Note: the PDK is modified. The flow below ran on IHP SG13G2 with a modified .lib file, in which the cells' delays, pin capacitances and power were randomly rescaled. The results are therefore not those of the original IHP SG13G2. The other PDK files (.lef, .gds, wire RC) are unchanged.

**src/rtl/mc_ctrl_if.sv**
```systemverilog
`default_nettype none
// ============================================================================
// mc_ctrl_if : control-unit <-> datapath bundle (IR fields, flags, controls)
// Revision   : 1.0
// ============================================================================
interface mc_ctrl_if #(
   parameter int CNT_W = 32
);
   logic [5:0]       opcode;
   logic [5:0]       funct;
   logic             zero;
   logic             pc_wr;
   logic             pc_wr_cond;
   logic             pc_en;
   logic             iord;
   logic             mem_rd;
   logic             mem_wr;
   logic             ir_wr;
   logic             reg_dst;
   logic             mem_to_reg;
   logic             reg_wr;
   logic             alu_src_a;
   logic [1:0]       alu_src_b;
   logic             ext_zero;
   logic [2:0]       alu_ctl;
   logic [1:0]       pc_src;
   logic [3:0]       state;
   logic             err;
   logic [CNT_W-1:0] cyc_cnt;
   logic [CNT_W-1:0] inst_cnt;

   modport master (
      input  opcode, funct, zero,
      output pc_wr, pc_wr_cond, pc_en, iord, mem_rd, mem_wr, ir_wr, reg_dst,
             mem_to_reg, reg_wr, alu_src_a, alu_src_b, ext_zero, alu_ctl,
             pc_src, state, err, cyc_cnt, inst_cnt
   );

   modport slave (
      output opcode, funct, zero,
      input  pc_wr, pc_wr_cond, pc_en, iord, mem_rd, mem_wr, ir_wr, reg_dst,
             mem_to_reg, reg_wr, alu_src_a, alu_src_b, ext_zero, alu_ctl,
             pc_src, state, err, cyc_cnt, inst_cnt
   );
endinterface
`default_nettype wire

```
**src/rtl/mc_ctrl.sv**
```systemverilog
`default_nettype none
// ============================================================================
// mc_ctrl  : multi-cycle MIPS control FSM with cycle / retired-instr counters
// Revision : 1.0
// ============================================================================
module mc_ctrl #(
   parameter int CNT_W = 32
) (
   input  wire logic  clk,
   input  wire logic  rst,
   mc_ctrl_if.master  bus
);
   typedef enum logic [3:0] {
      S_FETCH   = 4'd0,  S_DECODE = 4'd1,  S_MEM_ADR = 4'd2, S_MEM_RD = 4'd3,
      S_MEM_WB  = 4'd4,  S_MEM_WR = 4'd5,  S_R_EX    = 4'd6, S_R_WB   = 4'd7,
      S_BR      = 4'd8,  S_JMP    = 4'd9,  S_I_EX    = 4'd10, S_I_WB  = 4'd11,
      S_ERR     = 4'd15
   } state_t;

   typedef struct packed {
      logic       pc_wr;
      logic       pc_wr_cond;
      logic       iord;
      logic       mem_rd;
      logic       mem_wr;
      logic       ir_wr;
      logic       reg_dst;
      logic       mem_to_reg;
      logic       reg_wr;
      logic       alu_src_a;
      logic [1:0] alu_src_b;
      logic       ext_zero;
      logic [2:0] alu_ctl;
      logic [1:0] pc_src;
      logic       err;
   } ctl_t;

   localparam logic [5:0] c_OP_R    = 6'b000000;
   localparam logic [5:0] c_OP_LW   = 6'b100011;
   localparam logic [5:0] c_OP_SW   = 6'b101011;
   localparam logic [5:0] c_OP_BEQ  = 6'b000100;
   localparam logic [5:0] c_OP_ADDI = 6'b001000;
   localparam logic [5:0] c_OP_ORI  = 6'b001101;
   localparam logic [5:0] c_OP_J    = 6'b000010;
   localparam logic [5:0] c_FN_ADD  = 6'b100000;
   localparam logic [5:0] c_FN_SUB  = 6'b100010;
   localparam logic [5:0] c_FN_AND  = 6'b100100;
   localparam logic [5:0] c_FN_OR   = 6'b100101;
   localparam logic [5:0] c_FN_SLT  = 6'b101010;
   localparam logic [2:0] c_ALU_ADD = 3'b010;
   localparam logic [2:0] c_ALU_SUB = 3'b110;
   localparam logic [2:0] c_ALU_AND = 3'b000;
   localparam logic [2:0] c_ALU_OR  = 3'b001;
   localparam logic [2:0] c_ALU_SLT = 3'b111;

   function automatic logic legal_funct(input logic [5:0] fn);
      return (fn == c_FN_ADD) || (fn == c_FN_SUB) || (fn == c_FN_AND) ||
             (fn == c_FN_OR)  || (fn == c_FN_SLT);
   endfunction

   function automatic logic is_final(input state_t s);
      return (s == S_MEM_WB) || (s == S_MEM_WR) || (s == S_R_WB) ||
             (s == S_I_WB)   || (s == S_BR)     || (s == S_JMP);
   endfunction

   function automatic state_t next_of(input state_t s, input logic [5:0] op,
                                      input logic [5:0] fn);
      state_t n;
      n = S_FETCH;
      case (s)
         S_FETCH:   n = S_DECODE;
         S_DECODE: begin
            case (op)
               c_OP_LW, c_OP_SW:    n = S_MEM_ADR;
               c_OP_R:              n = legal_funct(fn) ? S_R_EX : S_ERR;
               c_OP_BEQ:            n = S_BR;
               c_OP_J:              n = S_JMP;
               c_OP_ADDI, c_OP_ORI: n = S_I_EX;
               default:             n = S_ERR;
            endcase
         end
         S_MEM_ADR: n = (op == c_OP_LW) ? S_MEM_RD : S_MEM_WR;
         S_MEM_RD:  n = S_MEM_WB;
         S_R_EX:    n = S_R_WB;
         S_I_EX:    n = S_I_WB;
         S_ERR:     n = S_ERR;
         default:   n = S_FETCH;
      endcase
      return n;
   endfunction

   function automatic ctl_t ctl_of(input state_t s, input logic [5:0] op,
                                    input logic [5:0] fn);
      ctl_t c;
      c         = '0;
      c.alu_ctl = c_ALU_ADD;
      case (s)
         S_FETCH: begin
            c.mem_rd = 1'b1; c.ir_wr = 1'b1; c.alu_src_b = 2'b01; c.pc_wr = 1'b1;
         end
         S_DECODE:  c.alu_src_b = 2'b11;
         S_MEM_ADR: begin c.alu_src_a = 1'b1; c.alu_src_b = 2'b10; end
         S_MEM_RD:  begin c.mem_rd = 1'b1; c.iord = 1'b1; end
         S_MEM_WB:  begin c.reg_wr = 1'b1; c.mem_to_reg = 1'b1; end
         S_MEM_WR:  begin c.mem_wr = 1'b1; c.iord = 1'b1; end
         S_R_EX: begin
            c.alu_src_a = 1'b1;
            case (fn)
               c_FN_SUB: c.alu_ctl = c_ALU_SUB;
               c_FN_AND: c.alu_ctl = c_ALU_AND;
               c_FN_OR:  c.alu_ctl = c_ALU_OR;
               c_FN_SLT: c.alu_ctl = c_ALU_SLT;
               default:  c.alu_ctl = c_ALU_ADD;
            endcase
         end
         S_R_WB: begin c.reg_wr = 1'b1; c.reg_dst = 1'b1; end
         S_BR: begin
            c.alu_src_a = 1'b1; c.alu_ctl = c_ALU_SUB;
            c.pc_wr_cond = 1'b1; c.pc_src = 2'b01;
         end
         S_JMP: begin c.pc_wr = 1'b1; c.pc_src = 2'b10; end
         S_I_EX: begin
            c.alu_src_a = 1'b1; c.alu_src_b = 2'b10;
            if (op == c_OP_ORI) begin
               c.alu_ctl  = c_ALU_OR;
               c.ext_zero = 1'b1;
            end
         end
         S_I_WB: begin c.reg_wr = 1'b1; c.ext_zero = (op == c_OP_ORI); end
         S_ERR:  c.err = 1'b1;
         default: ;
      endcase
      return c;
   endfunction

   state_t           r_state;
   ctl_t             r_ctl;
   logic [5:0]       r_op;
   logic [5:0]       r_fn;
   logic [CNT_W-1:0] r_cyc_cnt;
   logic [CNT_W-1:0] r_inst_cnt;

   // In DECODE the live IR fields are used; afterwards only the latched copy.
   logic [5:0] w_op;
   logic [5:0] w_fn;
   state_t     w_next;
   assign w_op   = (r_state == S_DECODE) ? bus.opcode : r_op;
   assign w_fn   = (r_state == S_DECODE) ? bus.funct  : r_fn;
   assign w_next = next_of(r_state, w_op, w_fn);

   always_ff @(posedge clk) begin
      if (!rst) begin
         r_state    <= S_FETCH;
         r_ctl      <= ctl_of(S_FETCH, 6'd0, 6'd0);
         r_op       <= 6'd0;
         r_fn       <= 6'd0;
         r_cyc_cnt  <= '0;
         r_inst_cnt <= '0;
      end else begin
         r_state   <= w_next;
         r_ctl     <= ctl_of(w_next, w_op, w_fn);
         r_cyc_cnt <= r_cyc_cnt + CNT_W'(1);
         if (r_state == S_DECODE) begin
            r_op <= bus.opcode;
            r_fn <= bus.funct;
         end
         if (is_final(r_state) && (w_next == S_FETCH))
            r_inst_cnt <= r_inst_cnt + CNT_W'(1);
      end
   end

   assign bus.pc_wr      = rst & r_ctl.pc_wr;
   assign bus.pc_wr_cond = rst & r_ctl.pc_wr_cond;
   assign bus.pc_en      = rst & (r_ctl.pc_wr | (r_ctl.pc_wr_cond & bus.zero));
   assign bus.mem_rd     = rst & r_ctl.mem_rd;
   assign bus.mem_wr     = rst & r_ctl.mem_wr;
   assign bus.ir_wr      = rst & r_ctl.ir_wr;
   assign bus.reg_wr     = rst & r_ctl.reg_wr;
   assign bus.iord       = r_ctl.iord;
   assign bus.reg_dst    = r_ctl.reg_dst;
   assign bus.mem_to_reg = r_ctl.mem_to_reg;
   assign bus.alu_src_a  = r_ctl.alu_src_a;
   assign bus.alu_src_b  = r_ctl.alu_src_b;
   assign bus.ext_zero   = r_ctl.ext_zero;
   assign bus.alu_ctl    = r_ctl.alu_ctl;
   assign bus.pc_src     = r_ctl.pc_src;
   assign bus.err        = r_ctl.err;
   assign bus.state      = r_state;
   assign bus.cyc_cnt    = r_cyc_cnt;
   assign bus.inst_cnt   = r_inst_cnt;
endmodule
`default_nettype wire

```
**src/flat_wrapper.sv**
```systemverilog
// flat-port wrapper written by rule: the top's interface ports become plain ports
module mc_ctrl_flat 
#(
   parameter int CNT_W = 32
)
  (clk, rst, bus_opcode, bus_funct, bus_zero, bus_pc_wr, bus_pc_wr_cond, bus_pc_en, bus_iord, bus_mem_rd, bus_mem_wr, bus_ir_wr, bus_reg_dst, bus_mem_to_reg, bus_reg_wr, bus_alu_src_a, bus_alu_src_b, bus_ext_zero, bus_alu_ctl, bus_pc_src, bus_state, bus_err, bus_cyc_cnt, bus_inst_cnt);
  mc_ctrl_if #(.CNT_W(CNT_W)) bus_i ();
  input  wire logic clk;
  input  wire logic rst;
  input wire logic [$bits(bus_i.opcode)-1:0] bus_opcode;
  input wire logic [$bits(bus_i.funct)-1:0] bus_funct;
  input wire logic [$bits(bus_i.zero)-1:0] bus_zero;
  output wire logic [$bits(bus_i.pc_wr)-1:0] bus_pc_wr;
  output wire logic [$bits(bus_i.pc_wr_cond)-1:0] bus_pc_wr_cond;
  output wire logic [$bits(bus_i.pc_en)-1:0] bus_pc_en;
  output wire logic [$bits(bus_i.iord)-1:0] bus_iord;
  output wire logic [$bits(bus_i.mem_rd)-1:0] bus_mem_rd;
  output wire logic [$bits(bus_i.mem_wr)-1:0] bus_mem_wr;
  output wire logic [$bits(bus_i.ir_wr)-1:0] bus_ir_wr;
  output wire logic [$bits(bus_i.reg_dst)-1:0] bus_reg_dst;
  output wire logic [$bits(bus_i.mem_to_reg)-1:0] bus_mem_to_reg;
  output wire logic [$bits(bus_i.reg_wr)-1:0] bus_reg_wr;
  output wire logic [$bits(bus_i.alu_src_a)-1:0] bus_alu_src_a;
  output wire logic [$bits(bus_i.alu_src_b)-1:0] bus_alu_src_b;
  output wire logic [$bits(bus_i.ext_zero)-1:0] bus_ext_zero;
  output wire logic [$bits(bus_i.alu_ctl)-1:0] bus_alu_ctl;
  output wire logic [$bits(bus_i.pc_src)-1:0] bus_pc_src;
  output wire logic [$bits(bus_i.state)-1:0] bus_state;
  output wire logic [$bits(bus_i.err)-1:0] bus_err;
  output wire logic [$bits(bus_i.cyc_cnt)-1:0] bus_cyc_cnt;
  output wire logic [$bits(bus_i.inst_cnt)-1:0] bus_inst_cnt;
  assign bus_i.opcode = bus_opcode;
  assign bus_i.funct = bus_funct;
  assign bus_i.zero = bus_zero;
  assign bus_pc_wr = bus_i.pc_wr;
  assign bus_pc_wr_cond = bus_i.pc_wr_cond;
  assign bus_pc_en = bus_i.pc_en;
  assign bus_iord = bus_i.iord;
  assign bus_mem_rd = bus_i.mem_rd;
  assign bus_mem_wr = bus_i.mem_wr;
  assign bus_ir_wr = bus_i.ir_wr;
  assign bus_reg_dst = bus_i.reg_dst;
  assign bus_mem_to_reg = bus_i.mem_to_reg;
  assign bus_reg_wr = bus_i.reg_wr;
  assign bus_alu_src_a = bus_i.alu_src_a;
  assign bus_alu_src_b = bus_i.alu_src_b;
  assign bus_ext_zero = bus_i.ext_zero;
  assign bus_alu_ctl = bus_i.alu_ctl;
  assign bus_pc_src = bus_i.pc_src;
  assign bus_state = bus_i.state;
  assign bus_err = bus_i.err;
  assign bus_cyc_cnt = bus_i.cyc_cnt;
  assign bus_inst_cnt = bus_i.inst_cnt;
  mc_ctrl #(.CNT_W(CNT_W)) u_core (.clk(clk), .rst(rst), .bus(bus_i));
endmodule
```
**config.mk**
```make
export PLATFORM = ihp-sg13g2
export DESIGN_NAME = mc_ctrl_flat
export DESIGN_NICKNAME = d
export VERILOG_FILES = /design/src/rtl/mc_ctrl_if.sv /design/src/rtl/mc_ctrl.sv /design/src/flat_wrapper.sv
export SDC_FILE = /design/constraint.sdc
export NUM_CORES = 1
export LEC_CHECK = 0
export BUFFER_PORTS_ARGS = -buffer_cell sg13g2_buf_1
export CAP_MARGIN = 20
export CORE_ASPECT_RATIO = 1.2
export CORE_MARGIN = 18
export CORE_UTILIZATION = 61
export DETAILED_ROUTE_END_ITERATION = 6
export LIB_FILES = /design/modified/sg13g2_stdcell_typ_1p20V_25C.lib
export PLACE_DENSITY = 0.88
export SYNTH_ARGS = -nofsm -noshare
export SYNTH_HDL_FRONTEND = slang
export SYNTH_SLANG_ARGS = --single-unit
```
**constraint.sdc**
```tcl
create_clock -name clk -period 2.8 [get_ports clk]
set_input_delay 0.56 -clock clk [delete_from_list [all_inputs] [get_ports clk]]
set_output_delay 0.56 -clock clk [all_outputs]
set_load 0.01 [all_outputs]
```
**ihp-sg13g2_excerpts/config.mk**
```make
# Excerpt of ihp-sg13g2/config.mk
# The design's config.mk overrides what is set with ?=.
export DONT_USE_CELLS += \
sg13g2_lgcp_1 \
sg13g2_sighold \
sg13g2_slgcp_1 \
sg13g2_dfrbp_2
export IO_PLACER_V ?= Metal2
export IO_PLACER_H ?= Metal3
export MIN_ROUTING_LAYER    ?= Metal2
export MAX_ROUTING_LAYER    ?= Metal5
```
**ihp-sg13g2_excerpts/tech.lef**
```lef
# Excerpt of ihp-sg13g2/lef/sg13g2_tech.lef
LAYER Metal1
  TYPE ROUTING ;
  DIRECTION HORIZONTAL ;
  PITCH 0.42 ;
  WIDTH 0.16 ;
END Metal1
LAYER Metal2
  TYPE ROUTING ;
  DIRECTION VERTICAL ;
  PITCH 0.48 ;
  WIDTH 0.20 ;
END Metal2
LAYER Metal3
  TYPE ROUTING ;
  DIRECTION HORIZONTAL ;
  PITCH 0.42 ;
  WIDTH 0.20 ;
END Metal3
LAYER Metal4
  TYPE ROUTING ;
  DIRECTION VERTICAL ;
  PITCH 0.48 ;
  WIDTH 0.20 ;
END Metal4
LAYER Metal5
  TYPE ROUTING ;
  DIRECTION HORIZONTAL ;
  PITCH 0.42 ;
  WIDTH 0.20 ;
END Metal5
# Excerpt of ihp-sg13g2/lef/sg13g2_stdcell.lef
SITE CoreSite
  CLASS CORE ;
  SIZE 0.48 BY 3.78 ;
END CoreSite
```
**ihp-sg13g2_excerpts/setRC.tcl**
```tcl
# Excerpt of ihp-sg13g2/setRC.tcl
# Resistance in kohm and capacitance in pF, per um of wire. Final timing uses extracted values instead.
set_layer_rc -layer Metal2 -resistance 2.53519E-03 -capacitance 1.69121E-04
set_layer_rc -layer Metal3 -resistance 1.54329E-03 -capacitance 1.82832E-04
set_layer_rc -layer Metal4 -resistance 6.31424E-04 -capacitance 1.66454E-04
set_layer_rc -layer Metal5 -resistance 6.84051E-04 -capacitance 8.57431E-05
set_wire_rc -signal -resistance 2.07259E-03 -capacitance 1.73072E-04
set_wire_rc -clock -resistance 2.48603E-03 -capacitance 1.44812E-04
```
**ihp-sg13g2_excerpts/modified/cells.lib**
```liberty
/* modified .lib (not the original values) */
/* Excerpt of the modified library that the flow read. It holds, for a selection of cell families,
   the type with the most instances after synthesis (run 1). Some cells of the worst setup path
   after synthesis (run 1) are included. Delay tables are given for some arcs of that path, cut to
   the rows and columns near its slews and loads. Of an arc's conditions, only those that set its
   delay on the path are kept. The other tables are samples, cut to their first index points.
   Everything else is left out. */
/* /design/modified/sg13g2_stdcell_typ_1p20V_25C.lib (modified) */
library (sg13g2_stdcell_typ_1p20V_25C) {
  delay_model : table_lookup;
  capacitive_load_unit (1,pf);
  leakage_power_unit : "1pW";
  time_unit : "1ns";
  voltage_unit : "1V";
  nom_voltage : 1.2;
  power_lut_template (POWER_7x7ds1) {
    variable_1 : input_transition_time;
    variable_2 : total_output_net_capacitance;
  }
  lu_table_template (TIMING_DELAY_7x7ds1) {
    variable_1 : input_net_transition;
    variable_2 : total_output_net_capacitance;
  }
  power_lut_template (passive_POWER_7x1ds1) {
    variable_1 : input_transition_time;
  }
  cell (sg13g2_a21o_1) {
    area : 12.7008;
    pin (X) {
      direction : "output";
      function : "((A1*A2)+B1)";
      max_capacitance : 0.3;
      timing () {
        related_pin : "A1";
        timing_sense : positive_unate;
        timing_type : combinational;
        when : "!B1";
        cell_fall (TIMING_DELAY_7x7ds1) {
          index_1 ("0.0186, 0.0966, 0.174");
          index_2 ("0.001, 0.0234, 0.039");
          values ( \
            "0.0874297, 0.147887, 0.18181", \
            "0.115818, 0.176919, 0.211009", \
            "0.134903, 0.197677, 0.232027" \
          );
        }
      }
    }
    pin (A1) {
      direction : "input";
      capacitance : 0.00307087;
      rise_capacitance : 0.00306228;
      fall_capacitance : 0.00307946;
    }
    pin (A2) {
      direction : "input";
      capacitance : 0.00317229;
      rise_capacitance : 0.00322207;
      fall_capacitance : 0.00312251;
    }
    pin (B1) {
      direction : "input";
      capacitance : 0.00297374;
      rise_capacitance : 0.00304643;
      fall_capacitance : 0.00290106;
    }
  }
  cell (sg13g2_a21oi_1) {
    area : 9.072;
    cell_leakage_power : 160.268;
    pin (Y) {
      direction : "output";
      function : "!((A1*A2)+B1)";
      max_capacitance : 0.3;
    }
    pin (A1) {
      direction : "input";
      capacitance : 0.00340573;
      rise_capacitance : 0.00337409;
      fall_capacitance : 0.00343737;
    }
    pin (A2) {
      direction : "input";
      capacitance : 0.00344592;
      rise_capacitance : 0.00349828;
      fall_capacitance : 0.00339357;
    }
    pin (B1) {
      direction : "input";
      capacitance : 0.00325247;
      rise_capacitance : 0.00333214;
      fall_capacitance : 0.0031728;
    }
  }
  cell (sg13g2_and2_1) {
    area : 9.072;
    cell_leakage_power : 155.499;
    pin (X) {
      direction : "output";
      function : "(A*B)";
      max_capacitance : 0.3;
      timing () {
        related_pin : "A";
        timing_sense : positive_unate;
        timing_type : combinational;
        cell_rise (TIMING_DELAY_7x7ds1) {
          index_1 ("0.0186, 0.0966, 0.174");
          index_2 ("0.001, 0.0234, 0.039");
          values ( \
            "0.0875127, 0.178308, 0.235996", \
            "0.130003, 0.222083, 0.279671", \
            "0.157887, 0.251057, 0.308943" \
          );
        }
      }
    }
    pin (A) {
      direction : "input";
      capacitance : 0.00261884;
      rise_capacitance : 0.0026207;
      fall_capacitance : 0.00261696;
    }
    pin (B) {
      direction : "input";
      capacitance : 0.0026122;
      rise_capacitance : 0.00266718;
      fall_capacitance : 0.00255722;
    }
  }
  cell (sg13g2_buf_1) {
    area : 7.2576;
    cell_leakage_power : 108.111;
    pin (X) {
      direction : "output";
      function : "A";
      max_capacitance : 0.3;
      timing () {
        related_pin : "A";
        timing_sense : positive_unate;
        timing_type : combinational;
        cell_fall (TIMING_DELAY_7x7ds1) {
          index_1 ("0.0186, 0.0966, 0.174");
          index_2 ("0.001, 0.0234, 0.039");
          values ( \
            "0.0753586, 0.154284, 0.204167", \
            "0.122238, 0.203254, 0.253232", \
            "0.150752, 0.233754, 0.283886" \
          );
        }
      }
    }
    pin (A) {
      direction : "input";
      capacitance : 0.00235393;
      rise_capacitance : 0.00238444;
      fall_capacitance : 0.00232341;
    }
  }
  cell (sg13g2_dfrbpq_1) {
    area : 48.9888;
    cell_leakage_power : 745.353;
    pin (Q) {
      direction : "output";
      function : "IQ";
      max_capacitance : 0.3;
      timing () {
        related_pin : "CLK";
        timing_sense : non_unate;
        timing_type : rising_edge;
        cell_rise (TIMING_DELAY_7x7ds1) {
          index_1 ("0.0186, 0.0966, 0.174");
          index_2 ("0.001, 0.0234, 0.039");
          values ( \
            "0.121923, 0.172814, 0.2066", \
            "0.151229, 0.202568, 0.236445", \
            "0.171251, 0.222495, 0.256363" \
          );
        }
      }
    }
    pin (CLK) {
      direction : "input";
      capacitance : 0.00312974;
      rise_capacitance : 0.00335537;
      fall_capacitance : 0.0028665;
      internal_power () {
        rise_power (passive_POWER_7x1ds1) {
          index_1 ("0.0186, 0.0966, 0.174");
          values ( \
            "0.0123724, 0.0119398, 0.0119693" \
          );
        }
      }
    }
    pin (D) {
      direction : "input";
      capacitance : 0.00160417;
      rise_capacitance : 0.00159277;
      fall_capacitance : 0.00161558;
    }
    pin (RESET_B) {
      direction : "input";
      capacitance : 0.00574793;
      rise_capacitance : 0.00575915;
      fall_capacitance : 0.00573857;
    }
    ff (IQ,IQN) {
      clear : "RESET_B'";
      clocked_on : "CLK";
      next_state : "D";
    }
  }
  cell (sg13g2_inv_1) {
    area : 5.4432;
    cell_leakage_power : 65.5233;
    pin (Y) {
      direction : "output";
      function : "!(A)";
      max_capacitance : 0.3;
      timing () {
        related_pin : "A";
        timing_sense : negative_unate;
        timing_type : combinational;
        cell_rise (TIMING_DELAY_7x7ds1) {
          index_1 ("0.0186, 0.0966");
          index_2 ("0.001, 0.0234, 0.039");
          values ( \
            "0.0172743, 0.0713134, 0.107635", \
            "0.0334601, 0.106998, 0.144767" \
          );
        }
      }
    }
    pin (A) {
      direction : "input";
      capacitance : 0.00332624;
      rise_capacitance : 0.00338627;
      fall_capacitance : 0.00326622;
    }
  }
  cell (sg13g2_mux2_1) {
    area : 18.144;
    cell_leakage_power : 285.753;
    pin (X) {
      direction : "output";
      function : "(!S*A0)+(S*A1)";
      max_capacitance : 0.3;
      timing () {
        related_pin : "A0";
        timing_sense : positive_unate;
        timing_type : combinational;
        cell_rise (TIMING_DELAY_7x7ds1) {
          index_1 ("0.0186, 0.0966, 0.174");
          index_2 ("0.001, 0.0234, 0.039");
          values ( \
            "0.0754296, 0.142855, 0.185236", \
            "0.109336, 0.177079, 0.219553", \
            "0.13241, 0.201005, 0.243615" \
          );
        }
      }
    }
    pin (A0) {
      direction : "input";
      capacitance : 0.00261372;
      rise_capacitance : 0.00265363;
      fall_capacitance : 0.0025738;
    }
    pin (A1) {
      direction : "input";
      capacitance : 0.00271153;
      rise_capacitance : 0.00275129;
      fall_capacitance : 0.00267178;
    }
    pin (S) {
      direction : "input";
      capacitance : 0.00474729;
      rise_capacitance : 0.00479079;
      fall_capacitance : 0.00470379;
    }
  }
  cell (sg13g2_nand2_1) {
    area : 7.2576;
    cell_leakage_power : 167.366;
    pin (Y) {
      direction : "output";
      function : "!(A*B)";
      max_capacitance : 0.3;
    }
    pin (A) {
      direction : "input";
      capacitance : 0.0026262;
      rise_capacitance : 0.00266415;
      fall_capacitance : 0.00258824;
    }
    pin (B) {
      direction : "input";
      capacitance : 0.00271009;
      rise_capacitance : 0.00281739;
      fall_capacitance : 0.00260278;
    }
  }
  cell (sg13g2_nand3_1) {
    area : 9.072;
    pin (Y) {
      direction : "output";
      function : "!(A*B*C)";
      max_capacitance : 0.3;
      timing () {
        related_pin : "A";
        timing_sense : negative_unate;
        timing_type : combinational;
        cell_fall (TIMING_DELAY_7x7ds1) {
          index_1 ("0.0186, 0.0966, 0.174");
          index_2 ("0.001, 0.0234");
          values ( \
            "0.0351437, 0.144194", \
            "0.0555365, 0.173665", \
            "0.0685066, 0.201863" \
          );
        }
      }
    }
    pin (A) {
      direction : "input";
      capacitance : 0.00262059;
      rise_capacitance : 0.00265332;
      fall_capacitance : 0.00258786;
    }
    pin (B) {
      direction : "input";
      capacitance : 0.00273864;
      rise_capacitance : 0.00283457;
      fall_capacitance : 0.0026427;
    }
    pin (C) {
      direction : "input";
      capacitance : 0.00271104;
      rise_capacitance : 0.00282123;
      fall_capacitance : 0.00260086;
    }
  }
  cell (sg13g2_nor2_1) {
    area : 7.2576;
    cell_leakage_power : 84.582;
    pin (Y) {
      direction : "output";
      function : "!(A+B)";
      max_capacitance : 0.3;
      internal_power () {
        related_pin : "B";
        rise_power (POWER_7x7ds1) {
          index_1 ("0.0186, 0.0966, 0.174");
          index_2 ("0.001, 0.0234, 0.039");
          values ( \
            "0.00130969, 0.00155465, 0.00155612", \
            "0.00126078, 0.00140614, 0.00142697", \
            "0.00135113, 0.00139317, 0.00140434" \
          );
        }
      }
    }
    pin (A) {
      direction : "input";
      capacitance : 0.00386166;
      rise_capacitance : 0.00382547;
      fall_capacitance : 0.00389786;
    }
    pin (B) {
      direction : "input";
      capacitance : 0.00370721;
      rise_capacitance : 0.00380082;
      fall_capacitance : 0.00361358;
    }
  }
  cell (sg13g2_nor2b_1) {
    area : 9.072;
    pin (Y) {
      direction : "output";
      function : "!(A+!B_N)";
      max_capacitance : 0.3;
      timing () {
        related_pin : "B_N";
        timing_sense : positive_unate;
        timing_type : combinational;
        cell_fall (TIMING_DELAY_7x7ds1) {
          index_1 ("0.0186, 0.0966");
          index_2 ("0.001, 0.0234, 0.039");
          values ( \
            "0.0748394, 0.143407, 0.187852", \
            "0.117251, 0.187319, 0.231863" \
          );
        }
      }
    }
    pin (A) {
      direction : "input";
      capacitance : 0.00371282;
      rise_capacitance : 0.00380667;
      fall_capacitance : 0.00361897;
    }
    pin (B_N) {
      direction : "input";
      capacitance : 0.00287773;
      rise_capacitance : 0.00291609;
      fall_capacitance : 0.00283939;
    }
  }
  cell (sg13g2_nor4_1) {
    area : 10.8864;
    pin (Y) {
      direction : "output";
      function : "!(A+B+C+D)";
      max_capacitance : 0.3;
      timing () {
        related_pin : "D";
        timing_sense : negative_unate;
        timing_type : combinational;
        cell_rise (TIMING_DELAY_7x7ds1) {
          index_1 ("0.0186, 0.0966");
          index_2 ("0.001, 0.0234");
          values ( \
            "0.0905286, 0.432669", \
            "0.12159, 0.465023" \
          );
        }
      }
    }
    pin (A) {
      direction : "input";
      capacitance : 0.00379317;
      rise_capacitance : 0.00374955;
      fall_capacitance : 0.00383678;
    }
    pin (B) {
      direction : "input";
      capacitance : 0.00381381;
      rise_capacitance : 0.00380221;
      fall_capacitance : 0.00382539;
    }
    pin (C) {
      direction : "input";
      capacitance : 0.00377486;
      rise_capacitance : 0.00379244;
      fall_capacitance : 0.00375727;
    }
    pin (D) {
      direction : "input";
      capacitance : 0.00359739;
      rise_capacitance : 0.00371406;
      fall_capacitance : 0.00348073;
    }
  }
  cell (sg13g2_o21ai_1) {
    area : 9.072;
    cell_leakage_power : 145.636;
    pin (Y) {
      direction : "output";
      function : "!((A1+A2)*B1)";
      max_capacitance : 0.3;
      timing () {
        related_pin : "A1";
        timing_sense : negative_unate;
        timing_type : combinational;
        cell_rise (TIMING_DELAY_7x7ds1) {
          index_1 ("0.0186, 0.0966");
          index_2 ("0.001, 0.0234, 0.039");
          values ( \
            "0.0882308, 0.295188, 0.436899", \
            "0.12586, 0.337962, 0.480047" \
          );
        }
      }
    }
    pin (A1) {
      direction : "input";
      capacitance : 0.00364127;
      rise_capacitance : 0.00374131;
      fall_capacitance : 0.00354123;
    }
    pin (A2) {
      direction : "input";
      capacitance : 0.00360785;
      rise_capacitance : 0.00380974;
      fall_capacitance : 0.00340595;
    }
    pin (B1) {
      direction : "input";
      capacitance : 0.0034664;
      rise_capacitance : 0.00356359;
      fall_capacitance : 0.00336921;
    }
  }
  cell (sg13g2_or2_1) {
    area : 9.072;
    pin (X) {
      direction : "output";
      function : "(A+B)";
      max_capacitance : 0.3;
      timing () {
        related_pin : "B";
        timing_sense : positive_unate;
        timing_type : combinational;
        cell_rise (TIMING_DELAY_7x7ds1) {
          index_1 ("0.0966, 0.174");
          index_2 ("0.001, 0.0234, 0.039");
          values ( \
            "0.119183, 0.210708, 0.270699", \
            "0.148754, 0.241442, 0.30121" \
          );
        }
      }
    }
    pin (A) {
      direction : "input";
      capacitance : 0.00234531;
      rise_capacitance : 0.00233634;
      fall_capacitance : 0.00235428;
    }
    pin (B) {
      direction : "input";
      capacitance : 0.00218226;
      rise_capacitance : 0.00223151;
      fall_capacitance : 0.00213301;
    }
  }
  cell (sg13g2_or4_1) {
    area : 14.5152;
    cell_leakage_power : 130.314;
    pin (X) {
      direction : "output";
      function : "(A+B+C+D)";
      max_capacitance : 0.3;
    }
    pin (A) {
      direction : "input";
      capacitance : 0.00245846;
      rise_capacitance : 0.00247097;
      fall_capacitance : 0.00244595;
    }
    pin (B) {
      direction : "input";
      capacitance : 0.00237229;
      rise_capacitance : 0.00240564;
      fall_capacitance : 0.00233896;
    }
    pin (C) {
      direction : "input";
      capacitance : 0.00234117;
      rise_capacitance : 0.0023896;
      fall_capacitance : 0.00229275;
    }
    pin (D) {
      direction : "input";
      capacitance : 0.00226318;
      rise_capacitance : 0.00236224;
      fall_capacitance : 0.00216411;
    }
  }
  cell (sg13g2_tiehi) {
    area : 7.2576;
    cell_leakage_power : 91.1638;
    pin (L_HI) {
      direction : "output";
      function : "1";
    }
  }
  cell (sg13g2_xor2_1) {
    area : 14.5152;
    cell_leakage_power : 332.671;
    pin (X) {
      direction : "output";
      function : "(A^B)";
      max_capacitance : 0.3;
      timing () {
        related_pin : "A";
        timing_sense : non_unate;
        timing_type : combinational;
        cell_rise (TIMING_DELAY_7x7ds1) {
          index_1 ("0.0186, 0.0966");
          index_2 ("0.001, 0.0234, 0.039");
          values ( \
            "0.0546154, 0.17732, 0.261361", \
            "0.0812258, 0.208103, 0.292417" \
          );
        }
      }
      internal_power () {
        related_pin : "B";
        rise_power (POWER_7x7ds1) {
          index_1 ("0.0186, 0.0966, 0.174");
          index_2 ("0.001, 0.0234");
          values ( \
            "0.00489822, 0.00460961", \
            "0.00441786, 0.0043796", \
            "0.00431057, 0.00432517" \
          );
        }
      }
    }
    pin (A) {
      direction : "input";
      capacitance : 0.00695178;
      rise_capacitance : 0.00703452;
      fall_capacitance : 0.00686902;
    }
    pin (B) {
      direction : "input";
      capacitance : 0.00621409;
      rise_capacitance : 0.00631229;
      fall_capacitance : 0.00611588;
    }
  }
}
```
Results with the modified .lib:
# Cells and area after synthesis (run 1), for the excerpt's cell types
# synth_cell_usage
cell	n	area_um2
dfrbpq_1	99	4849.9
nor2_1	82	595.1
nand2_1	46	333.8
xor2_1	35	508.0
buf_1	31	225.0
and2_1	27	244.9
nand3_1	27	244.9
a21oi_1	20	181.4
inv_1	15	81.6
nor2b_1	13	117.9
o21ai_1	12	108.9
a21o_1	8	101.6
mux2_1	5	90.7
nor4_1	5	54.4
or4_1	3	43.5
or2_1	3	27.2
tiehi	1	7.3
types not in the excerpt (17)	125	1592.9
total	557	9409.4

# Worst setup path after synthesis (run 1), arc by arc
# No wires, ideal clock.
# synth_launch
path_kind	input port to flip-flop
port_arrival_ns	0.5600
# synth_path_arcs
cell	pins	edges	input_transition_ns	fanout	load_cap_pF	cell_delay_ns
or4_1	A -> X	fall -> fall	0.0000	1	0.0023	0.2556
buf_1	A -> X	fall -> fall	0.0551	5	0.0152	0.1479
nor4_1	D -> Y	fall -> rise	0.0807	1	0.0022	0.1341
or2_1	B -> X	rise -> rise	0.1396	1	0.0026	0.1424
nand3_1	A -> Y	rise -> fall	0.0363	1	0.0023	0.0464
buf_1	A -> X	fall -> fall	0.0432	6	0.0174	0.1485
nor2b_1	B_N -> Y	fall -> fall	0.0896	3	0.0097	0.1406
a21o_1	A1 -> X	fall -> fall	0.0820	1	0.0016	0.1122
# synth_capture
arrival_time_ns	1.6876
t_required_ns	2.7073
path_slack_ns	1.0197

Results with the modified .lib:
==> summary.md, run 1 <==
The final cell count without fillers is 777, and the data required time of the critical path is 3230 ps. Each instance of the synthesized netlist takes up on average 16.9 um2. The via count of the first global-routing pass was 4253; the final routed wire length divided by cell count was 21.9 um. The startpoint identified for the worst register-to-register timing path is u_core.bus.state[2]. The slew at the pin with the worst max-slew slack is 503 ps. The number of max-fanout violations in the final report was 1; the amount of wire on Metal4 after detailed routing was 489 um.

The biggest area contributor in the post-synthesis netlist is sg13g2_dfrbpq_1. The number of buffers inserted to repair setup after CTS was 0. Top cell type's share of synthesized area: 51.5%. The worst hold path begins at bus_funct[4]. Clock tree synthesis inserted a total of 17 buffers. The worst setup path is captured at a flip-flop. Dividing the final minimum period by the clock period gives 72.2%. For the count of pins over their slew limit, the log shows 0. The number of flip-flops and latches in the synthesized netlist is 99, and the worst slew margin relative to its limit is 79.9%.

The worst vdd rail ir drop was 7130 uV. In this run the count of I/O pins placed on the die edge is 103. Together, buffers and inverters on the worst path number 3. Row generation in the floorplan step produced 35 rows. The cell area that synthesis handed to floorplanning was 0.00941 mm2. The clock latency reported for the late side of the worst-skew pair was 520 ps; the critical-path maximum fanout was 8.

At the placement stage, the worst setup path has a slack of 660 ps. The path class of the tightest hold or removal check is primary input to flip-flop. Clock-pin slew was measured on the worst setup and hold paths at 60 ps.

Class of the most critical setup path: flip-flop to flip-flop. No sink is reached through more buffers than the 2 on the longest clock path. Detailed routing placed a total of 6610 um of wire on Metal3. The total power divided by cell area came out at 343 mW/mm2.

The die area came out at 0.0257 mm2. For this run, the leading register cell type out of synthesis is sg13g2_dfrbpq_1. TritonCTS built the clock tree.

After detailed routing, no signal wire sits above Metal4. The run gives 34 as the number of distinct library cells after synthesis. The number of tap instances was 0. Among cell families on the critical path, the largest total delay comes from simple AND/OR/NAND/NOR gates. Final core utilization: 74.5%.

For this run, design rule violations remaining after detail routing come to 0. Setup slack on the critical path of the routed design comes to 779 ps. The minimum clock period works out to 2020 ps. The largest single stage delay on the critical path is 340 ps. The finished cells cover 0.0111 mm2. The pre-antenna-repair detailed-routing pass consisted of 5 iterations. The area growth from synthesis to layout is 18.2%. The library cell contributing the largest single delay on the critical path is sg13g2_or2_1. The run gives 27300 um as the global-route wire length before repair.

Once placement finished, the instance area stood at 0.0107 mm2. For the final hold violation count, the log shows 0. Placer's final routability congestion estimate: 0.475. The tools report the post-layout net count as 781.

The flow ran to the end, but the final reports show violations. The nature of the critical path startpoint was a flip-flop. The count of yosys warnings during synthesis was 1.

The horizontal die dimension was 149 um. Counting stages on the worst path, the most repeated cell is sg13g2_buf_1. The post-synthesis instance total is 557, and the TritonCTS sink count is 99.

The critical path goes through buf_1, or2_1, nor2_2, buf_1, a22oi_1, a21oi_2, nand2_1, inv_2, and4_1, a21o_1. Setup repair after global routing left no endpoint under its margin. The initial core utilization was 63.1%. CTS placed an instance of sg13g2_buf_4 at the clock tree root. By instance count, the leading cell after synthesis is sg13g2_dfrbpq_1. Setup violations remaining at the end of the flow were counted as 0.

The post-route netlist has 3.09% of its cells at a drive strength greater than 1. In this run the vertical extent of the chip is 172 um. Static leakage: 430 nW. For the final database, setup skew stands at 7.19 ps.

The repair_antennas step left the layout with diodes totalling 0. Buffers placed on the I/O ports in this run total 102. For the core region area, the log shows 0.0149 mm2. For the number of antenna violations at the first check in global routing, the log shows 0. Overall power consumption after layout is estimated at 3.82 mW. Buffers inserted to repair hold after CTS numbered 0. Derived from the worst setup path, the maximum achievable clock frequency is 495 MHz.

The checks that failed: max-fanout violations. The commonest cells after synthesis are sg13g2_dfrbpq_1, sg13g2_nor2_1, sg13g2_nand2_1, sg13g2_xor2_1, sg13g2_buf_1. The routed layout has 4259 vias.

In the final routing, the length of wire on Metal2 measures 9960 um. The H-tree generated during clock tree synthesis spans 4 levels. The tools report the worst setup path startpoint as u_core.bus.state[2]. Maximum number of pins on one net before global-route repair: 17. Counting tap cells, the placed design contains a total of 747 instances.

Once the clock tree was built, the resizer swapped 0 gates to a different size. Average vias per placed instance: 5.48. The total routed wirelength was 17100 um. For the final setup TNS, the log shows 0 ps. By area the synthesized netlist is led by sg13g2_dfrbpq_1, sg13g2_nor2_1, sg13g2_xor2_1. The number of design-rule violations left by the first detailed-router iteration was 262; the count of max-cap constraint violations was 0. The logs give 51.5% for the share of the yosys chip area belonging to registers and 2450 ps for the data arrival time of the critical path.

After legalization and detailed placement, the total HPWL measured 13600 um. The overall overflow remaining after global route was 0. Once detail routing completed, the nets flagged for antenna violations numbered 0. Across all hold checks on the routed design, the worst slack comes to 244 ps. The tools report the global-route usage over all layers as 9.31%.
## worst reg2reg max path, stage by stage, from the launching register on
cell             delay (ps)
sg13g2_dfrbpq_1         180
sg13g2_buf_1            230
sg13g2_or2_1            340
sg13g2_nor2_2           120
sg13g2_buf_1            250
sg13g2_a22oi_1          190
sg13g2_a21oi_2          120
sg13g2_nand2_1          110
sg13g2_inv_2             60
sg13g2_and4_1           250
sg13g2_a21o_1            90
## placed cells by master, fill, tap and decap left out, types with 5 or more instances in the layout
cell type,count
sg13g2_buf_1,132
sg13g2_tiehi,99
sg13g2_a21oi_1,20
sg13g2_dfrbpq_1,99
sg13g2_buf_8,16
sg13g2_o21ai_1,12
sg13g2_and3_1,11
sg13g2_nand2_1,46
sg13g2_inv_1,28
sg13g2_nor2_1,82
sg13g2_nor3_1,13
sg13g2_xnor2_1,29
sg13g2_nand2b_1,11
sg13g2_nand4_1,24
sg13g2_nor4_1,5
sg13g2_and2_1,27
sg13g2_nand3_1,27
sg13g2_nor2b_1,13
sg13g2_mux2_1,5
sg13g2_a21o_1,8
sg13g2_and4_1,12
sg13g2_xor2_1,35
## path summary, 6_finish.rpt
kind                                         endpoint  slack, ps  cells past startpoint
worst max register to register  u_core.bus.alu_ctl[2]        780                     10
worst max-delay path            u_core.bus.alu_ctl[2]        780                     10
worst min-delay path                   u_core.r_fn[4]        240                      3
worst min register to register         u_core.r_fn[4]        250                      2
## final cells by class
cell class | count | area [um2]
Sequential cell | 99 | 4850
Multi-Input combinational cell | 399 | 4030
Fill cell | 657 | 3800
Timing Repair Buffer | 134 | 976
Tie cell | 99 | 719
Clock buffer | 17 | 392
Inverter | 16 | 88.9
Clock inverter | 13 | 70.8
## layer usage
metal	up-vias	track usage [%]
Metal4	0	0
Metal2	1886	26.5
Metal1	2258	-
Metal3	115	12.4
Metal5	-	0
## kinds of logic (layout without fill, tap and decap cells)
family / after synthesis / count (layout) / share of synthesized area, %
buf+inv: 58 / 180 / 5.57
flops: 99 / 99 / 51.5
other cells: 1 / 99 / 0.0771
mux: 5 / 5 / 0.964
simple gates: 283 / 283 / 26.8
xor+xnor: 64 / 64 / 9.87
compound gates: 47 / 47 / 5.13
## report_power, final
group | internal [mW] | switching [mW]
logic | 0.197 | 0.433
registers | 2.33 | 0.0588
clock network | 0.416 | 0.382
Power figures use the tool's default switching activity.
==> run 2: changes to the inputs <==
--- a/config.mk
+++ b/config.mk
@@ -9,10 +9,10 @@
 export CAP_MARGIN = 20
 export CORE_ASPECT_RATIO = 1.2
 export CORE_MARGIN = 18
-export CORE_UTILIZATION = 61
+export CORE_UTILIZATION = 51
 export DETAILED_ROUTE_END_ITERATION = 6
 export LIB_FILES = /design/modified/sg13g2_stdcell_typ_1p20V_25C.lib
-export PLACE_DENSITY = 0.88
+export PLACE_DENSITY = 0.78
 export SYNTH_ARGS = -nofsm -noshare
 export SYNTH_HDL_FRONTEND = slang
 export SYNTH_SLANG_ARGS = --single-unit
==> constraint.sdc (replaced) <==
create_clock -name clk -period 1.7 [get_ports clk]
set_input_delay 0.34 -clock clk [delete_from_list [all_inputs] [get_ports clk]]
set_output_delay 0.34 -clock clk [all_outputs]
set_load 0.01 [all_outputs]
Results with the modified .lib:
==> run 2 against run 1 <==
The run still ends with max-fanout violations unresolved. Die area increased by 15%. Register-to-register slack got worse by 660 ps. First-iteration DRC count decreased by 1.5%. Setup slack got worse by 660 ps. Design area increased by 5.2%. Clock power increased to 2.6 times the previous value. Maximum frequency increased by 27%. Hold slack got worse by 150 ps. Cell count increased by 1.9%. Utilization decreased by 10 points. Sequential power increased by 65%. Flip-flop and latch count unchanged.
==> summary.md, run 2 (synthesis results as in run 1) <==
The flow ran to the end, but the final reports show violations. Violated checks: max-fanout violations (unchanged). Setup repair after global routing left no endpoint under its margin. The buffering stage count on the worst path with inverters included works out to 1 (was 3). The critical register-to-register path endpoint was u_core.bus.cyc_cnt[19] (was u_core.bus.alu_ctl[2]). Top library cells by usage in the layout, fill and taps aside: sg13g2_buf_1, sg13g2_tiehi, sg13g2_dfrbpq_1, sg13g2_nor2_1, sg13g2_nand2_1 (was sg13g2_buf_1, sg13g2_dfrbpq_1, sg13g2_tiehi, sg13g2_nor2_1, sg13g2_nand2_1). The slew at the pin with the worst max-slew slack was 452 ps (was 503 ps).

For the total placed instance area, the log shows 0.0108 mm2 (was 0.0107 mm2). The filler cell count is 921 (was 657). The critical-path maximum fanout is 6 (was 8). Count of endpoints failing setup in the final report: 0 (unchanged).

The maximum number of pins on one net before global-route repair is 17 (unchanged). The placer's final routability congestion estimate is 0.527 (was 0.475). The worst slew margin relative to its limit is 82.0% (was 79.9%). The tools report the total via count after detailed routing as 4199 (was 4259). The tools report the global-route wire length before repair as 28300 um (was 27300 um). The HPWL after detailed placement is 14000 um (was 13600 um), and the portion of the clock cycle consumed by the worst path in the final layout is 93.3% (was 72.2%). The antenna diode count came out at 0 (unchanged). Root buffer cell: sg13g2_buf_8 (was sg13g2_buf_4). The average vias per placed instance is 5.30 (was 5.48), and the quantity of I/O buffers inserted on ports is 102 (unchanged). Count of pins on the block boundary: 103 (unchanged). For the static leakage, the log shows 692 nW (was 430 nW).

The total routed wirelength is 17500 um (was 17100 um), and the final routed DRC violation total is 0 (unchanged). The logs give 8.22% (was 9.31%) for the global-route usage over all layers and 0 (unchanged) for the final hold violation count. The class of the most critical setup path was flip-flop to flip-flop (unchanged). The tools report the data required time of the critical path as 2050 ps (was 3230 ps). The data arrival time of the critical path came out at 1940 ps (was 2450 ps).

The number of antenna violations at the first check in global routing is 0 (unchanged), and the share of layout cells above drive strength 1 is 5.05% (was 3.09%). The worst setup slack after placement was -80.8 ps (was 660 ps); the horizontal die dimension was 160 um (was 149 um). The logs give 7.13 mW (was 3.82 mW) for the overall power and 17 (unchanged) for the total clock buffers created by CTS.

The termination of the worst setup path was u_core.bus.cyc_cnt[19] (was u_core.bus.alu_ctl[2]). The final setup TNS was 0 ps (unchanged); the number of buffers inserted to repair setup after CTS was 0 (unchanged). The clock skew came out at 3.41 ps (was 7.19 ps). Cell family contributing the most delay on the critical path: simple AND/OR/NAND/NOR gates (unchanged).

Via count of the first global-routing pass: 4342 (was 4253). The total power divided by cell area came out at 609 mW/mm2 (was 343 mW/mm2). The setup slack after layout was 114 ps (was 779 ps). TritonCTS sink count: 99 (unchanged).

The count of antenna-violating nets left after detailed routing was 0 (unchanged); the delay of the slowest critical-path stage was 380 ps (was 340 ps). The die area is 0.0296 mm2 (was 0.0257 mm2). Worst setup path startpoint: u_core.bus.cyc_cnt[0] (was u_core.bus.state[2]). The logs give 258 (was 262) for the number of design-rule violations left by the first detailed-router iteration and 450 ps (was 520 ps) for the clock latency reported for the late side of the worst-skew pair. The tools report the type of destination of the critical path as a flip-flop (unchanged). Post-layout net count: 796 (was 781). Count of pins over their slew limit: 0 (unchanged). TritonCTS built the clock tree. Nature of the critical path startpoint: a flip-flop (unchanged). The origin of the critical flop-to-flop path is u_core.bus.cyc_cnt[0] (was u_core.bus.state[2]). The final routed wire length divided by cell count was 22.0 um (was 21.9 um); the worst vdd rail ir drop was 6100 uV (was 7130 uV). For the row count, the log shows 39 (was 35).

The leading cell type in the layout, fill and taps excluded is sg13g2_buf_1 (unchanged). For the core region area, the log shows 0.0182 mm2 (was 0.0149 mm2). The cell depth of the worst setup path is 7 (was 10), and the height of the chip is 185 um (was 172 um). The count of H-tree levels built during CTS came out at 4 (unchanged). The minimum clock period was 1590 ps (was 2020 ps); the signed area change from the synthesized netlist to the final layout was 24.4% (was 18.2%). The number of tap instances was 0 (unchanged). Clock transition time at the flip-flop clock pins of the worst setup and hold paths: 50 ps (was 60 ps). The run gives 0 (unchanged) as the overall overflow remaining after global route.

The area of the multi-input gates is 0.00403 mm2 (about the same), and the total of hold buffers inserted after clock tree synthesis is 0 (unchanged). The register area came out at 0.00485 mm2 (about the same). The logs give 110 ps (was 780 ps) for the worst-case register-to-register setup slack and 51.7% (was 63.1%) for the initial core utilization. The final standard cell area without fillers is 0.0117 mm2 (was 0.0111 mm2). The cell count of the worst reg-to-reg path is 7 (was 10). The count of max-cap constraint violations was 0 (unchanged). The number of max-fanout violations in the final report was 1 (unchanged). Library cell contributing the largest single delay on the critical path: sg13g2_nor3_1 (was sg13g2_or2_1).

The logs give 2 (unchanged) for the number of buffers on the longest clock path and 631 MHz (was 495 MHz) for the maximum clock frequency. The length of the first detailed-routing pass in iterations is 5 (unchanged). The classification of the worst-slack hold path was primary input to flip-flop (unchanged). CP Cell Sequence: and4_1, buf_1, nand3_1, nor3_1, nand4_1, xor2_1, nor2_1 (was buf_1, or2_1, nor2_2, buf_1, a22oi_1, a21oi_2, nand2_1, inv_2, and4_1, a21o_1).
## run 2: worst min path at each step
stage,start,end,cells after the start
2_1_floorplan,u_core.r_fn[5],u_core.r_fn[5],2
3_3_place_gp,u_core.r_fn[5],u_core.r_fn[5],2
3_5_place_dp,u_core.r_fn[4],u_core.r_fn[4],2
4_1_cts,bus_funct[4],u_core.r_fn[4],3
5_1_grt,bus_funct[4],u_core.r_fn[4],3
6_report,bus_funct[4],u_core.r_fn[4],3
## run 2: cell type report
| type | instances | area share [%] |
|---|---|---|
| Clock buffer | 17 | 6.40 |
| Clock inverter | 13 | 0.605 |
| Multi-Input combinational cell | 399 | 34.4 |
| Tie cell | 99 | 6.14 |
| Sequential cell | 99 | 41.5 |
| Timing Repair Buffer | 149 | 10.2 |
| Inverter | 16 | 0.760 |
## run 2: routing by layer
| layer | share of wire [%] | vias to the layer above | global-route usage (%) | wire length (um) |
|---|---|---|---|---|
| Metal1 | - | 2291 | - | - |
| Metal2 | 59 | 1822 | 23.2 | 10200 |
| Metal3 | 39 | 86 | 11.2 | 6810 |
| Metal4 | 2.4 | 0 | 0.141 | 415 |
| Metal5 | 0 | - | 0 | 0 |
## run 2: what timing repair did
action | 4_1_cts | 5_1_grt
setup endpoints to repair | 2 | 20
hold endpoints to repair | 0 | 0
gates resized for setup | 1 | 9
pin swaps | 0 | 3
## run 2: stage by stage
step | hold slack [ps] | util (%) | instances
floorplan | 223 | - | 655
global placement | 234 | 59.5 | 762
detailed placement | 238 | 59.5 | 762
CTS | 79.6 | 64.1 | 792
global route | 85.8 | 64.3 | 792
finish | 92.3 | 64.3 | 792
## run 2: worst min-delay path, delay by kind of cell
| family | cells | cell delay, ps |
|---|---|---|
| simple gates | 1 | 30 |
| compound gates | 1 | 50 |
| buf+inv | 1 | 100 |
## run 2: report_power, final
group,internal [mW],switching (mW)
clock network,1.34,0.754
logic,0.361,0.722
registers,3.85,0.104
total,5.55,1.58
==> run 3: changes to the inputs <==
--- a/config.mk
+++ b/config.mk
@@ -12,7 +12,8 @@
 export CORE_UTILIZATION = 51
 export DETAILED_ROUTE_END_ITERATION = 6
 export LIB_FILES = /design/modified/sg13g2_stdcell_typ_1p20V_25C.lib
-export PLACE_DENSITY = 0.78
+export PLACE_DENSITY = 0.82
+export SETUP_SLACK_MARGIN = 0.3
 export SYNTH_ARGS = -nofsm -noshare
 export SYNTH_HDL_FRONTEND = slang
 export SYNTH_SLANG_ARGS = --single-unit
Results with the modified .lib:
==> run 3 against run 2 <==
Clock power about the same. Die area unchanged. Critical path depth unchanged. Clock skew up 1.7 ps. Combinational power up 21%. The flow still finishes with violations (max-fanout violations). Sequential power about the same. Hold slack worse by 2.9 ps. Sequential share of layout area down 1.4 points. Critical endpoint is now u_core.bus.inst_cnt[25]. Non-clock buffer count up 35. Register-to-register slack better by 110 ps. Global-route usage up 0.18 points.
==> summary.md, run 3 (synthesis results as in run 1) <==
The tools report the final standard cell area without fillers as 0.0122 mm2 (was 0.0117 mm2). The total clock buffers created by CTS is 17 (unchanged), and the total of hold buffers inserted after clock tree synthesis is 0 (unchanged). Type of destination of the critical path: a flip-flop (unchanged). The flow ran to the end, but the final reports show violations.

The slew at the pin with the worst max-slew slack is 293 ps (was 452 ps), and the global-route usage over all layers is 8.41% (was 8.22%). The count of H-tree levels built during CTS is 4 (unchanged). The total power divided by cell area is 606 mW/mm2 (was 609 mW/mm2), and the core region area is 0.0182 mm2 (unchanged). The root buffer cell was sg13g2_buf_8 (unchanged).

The tools report the number of max-fanout violations in the final report as 1 (unchanged). The worst vdd rail ir drop came out at 12200 uV (was 6100 uV). The clock latency reported for the late side of the worst-skew pair was 460 ps (was 450 ps); the maximum clock frequency was 676 MHz (was 631 MHz). The clock transition time at the flip-flop clock pins of the worst setup and hold paths was 50 ps (about the same). Final routed DRC violation total: 0 (unchanged). Setup repair after global routing could not meet its margin everywhere. The logs give 322 (was 258) for the number of design-rule violations left by the first detailed-router iteration and 0 (unchanged) for the count of max-cap constraint violations. The horizontal die dimension is 160 um (unchanged), and the TritonCTS sink count is 99 (unchanged). The height of the chip came out at 185 um (unchanged). The run gives 2050 ps (about the same) as the data required time of the critical path. Top library cells by usage in the layout, fill and taps aside: sg13g2_buf_1, sg13g2_tiehi, sg13g2_dfrbpq_1, sg13g2_nor2_1, sg13g2_nand2_1 (unchanged). For the die area, the log shows 0.0296 mm2 (unchanged). The class of the most critical setup path was flip-flop to flip-flop (unchanged).

The tools report the total routed wirelength as 18300 um (was 17500 um). Classification of the worst-slack hold path: primary input to flip-flop (unchanged). The logs give 51.7% (unchanged) for the initial core utilization and 7.36 mW (was 7.13 mW) for the overall power. The length of the first detailed-routing pass in iterations is 4 (was 5).

Violated checks: max-fanout violations (unchanged). The quantity of I/O buffers inserted on ports works out to 102 (unchanged). The total placed instance area is 0.0108 mm2 (about the same), and the count of pins on the block boundary is 103 (unchanged). The count of pins over their slew limit is 0 (unchanged), and the number of tap instances is 0 (unchanged). The minimum clock period came out at 1480 ps (was 1590 ps).

The static leakage is 656 nW (was 692 nW), and the maximum number of pins on one net before global-route repair is 17 (unchanged). The count of antenna-violating nets left after detailed routing was 0 (unchanged); the worst slew margin relative to its limit was 88.3% (was 82.0%). The portion of the clock cycle consumed by the worst path in the final layout was 87.0% (was 93.3%).

The average vias per placed instance is 5.34 (was 5.30), and the total via count after detailed routing is 4418 (was 4199). The number of antenna violations at the first check in global routing was 0 (unchanged). The via count of the first global-routing pass is 4410 (was 4342), and the critical-path maximum fanout is 5 (was 6).

The signed area change from the synthesized netlist to the final layout works out to 29.2% (was 24.4%). TritonCTS built the clock tree. For the number of buffers on the longest clock path, the log shows 2 (unchanged). The final routed wire length divided by cell count is 22.1 um (was 22.0 um), and the post-layout net count is 831 (was 796). The run gives 0.538 (was 0.527) as the placer's final routability congestion estimate. The tools report the clock skew as 5.15 ps (was 3.41 ps). The final cell count without fillers came out at 827 (was 792).

The share of layout cells above drive strength 1 was 10.6% (was 5.05%). For the cell count after placement, the log shows 759 (was 762). The data arrival time of the critical path was 1830 ps (was 1940 ps); the row count was 39 (unchanged).

The overall overflow remaining after global route was 0 (unchanged). The leading cell type in the layout, fill and taps excluded is sg13g2_buf_1 (unchanged). The global-route wire length before repair is 28400 um (was 28300 um), and the final hold violation count is 0 (unchanged).

The antenna diode count came out at 0 (unchanged). The HPWL after detailed placement was 13800 um (was 14000 um); the count of endpoints failing setup in the final report was 0 (unchanged). The nature of the critical path startpoint was a flip-flop (unchanged).
[run 3: cell count changes in the layout (fill, tap and decap cells not counted), moves of 5 or more]
cell,delta
sg13g2_nor3_1,-7
sg13g2_buf_2,+8
sg13g2_dfrbpq_2,+11
sg13g2_dfrbpq_1,-11
sg13g2_nor3_2,+7
sg13g2_buf_4,-5
sg13g2_buf_1,+27
sg13g2_buf_8,+5
[run 3: area by class of cell]
| class | instances | area, um2 |
|---|---|---|
| flip-flops and latches | 99 | 4870 |
| inverters | 16 | 88.9 |
| clock inverters | 13 | 70.8 |
| repair buffers | 184 | 1510 |
| multi-input cells | 399 | 4150 |
| tie cells | 99 | 719 |
| clock buffers | 17 | 749 |
| fillers | 893 | 6030 |
[run 3: power by group]
group,internal (mW),switching [mW],total [mW]
combinational,0.497,0.814,1.31
sequential,3.86,0.105,3.96
clock,1.34,0.752,2.09
total,5.69,1.67,7.36
[run 3: repair_timing]
item                       CTS  global route
hold endpoints to repair     0             0
pin swaps                   11            28
setup endpoints to repair   57            50
setup buffers               19            19
resized for setup           29            29
[run 3: critical path: stages (launching register included)]
cell and delay [ps]:
sg13g2_dfrbpq_2 180, sg13g2_xor2_1 120, sg13g2_and4_1 230, sg13g2_and4_2 320, sg13g2_buf_2 170, sg13g2_nand4_1 130, sg13g2_xor2_1 130, sg13g2_nor2_1 90
[run 3: final timing paths]
path	from	to	slack [ps]	cells past startpoint
setup / recovery	u_core.bus.state[2]	u_core.bus.inst_cnt[25]	220	7
hold / removal	bus_funct[4]	u_core.r_fn[4]	90	3
setup reg to reg	u_core.bus.state[2]	u_core.bus.inst_cnt[25]	220	7
hold reg to reg	u_core.r_fn[4]	u_core.r_fn[4]	250	2
[run 3: routing by layer]
layer / up-vias / share of wire (%) / wire length, um / global-route usage, %
Metal2: 1952 / 59 / 10800 / 23.7
Metal5: - / 0 / 0 / 0
Metal4: 0 / 2.5 / 462 / 0.141
Metal1: 2356 / - / - / -
Metal3: 110 / 38 / 7000 / 11.4
[run 3: per-stage QoR]
step	hold WS (ps)	setup WS (ps)	utilization, %	setup TNS, ps
global route	73.2	121	66.9	0
floorplan	223	111	-	0
global placement	233	39.1	59.5	0
detailed placement	239	-51.6	59.5	-186
finish	89.4	220	66.9	0
CTS	62.8	235	65.5	0
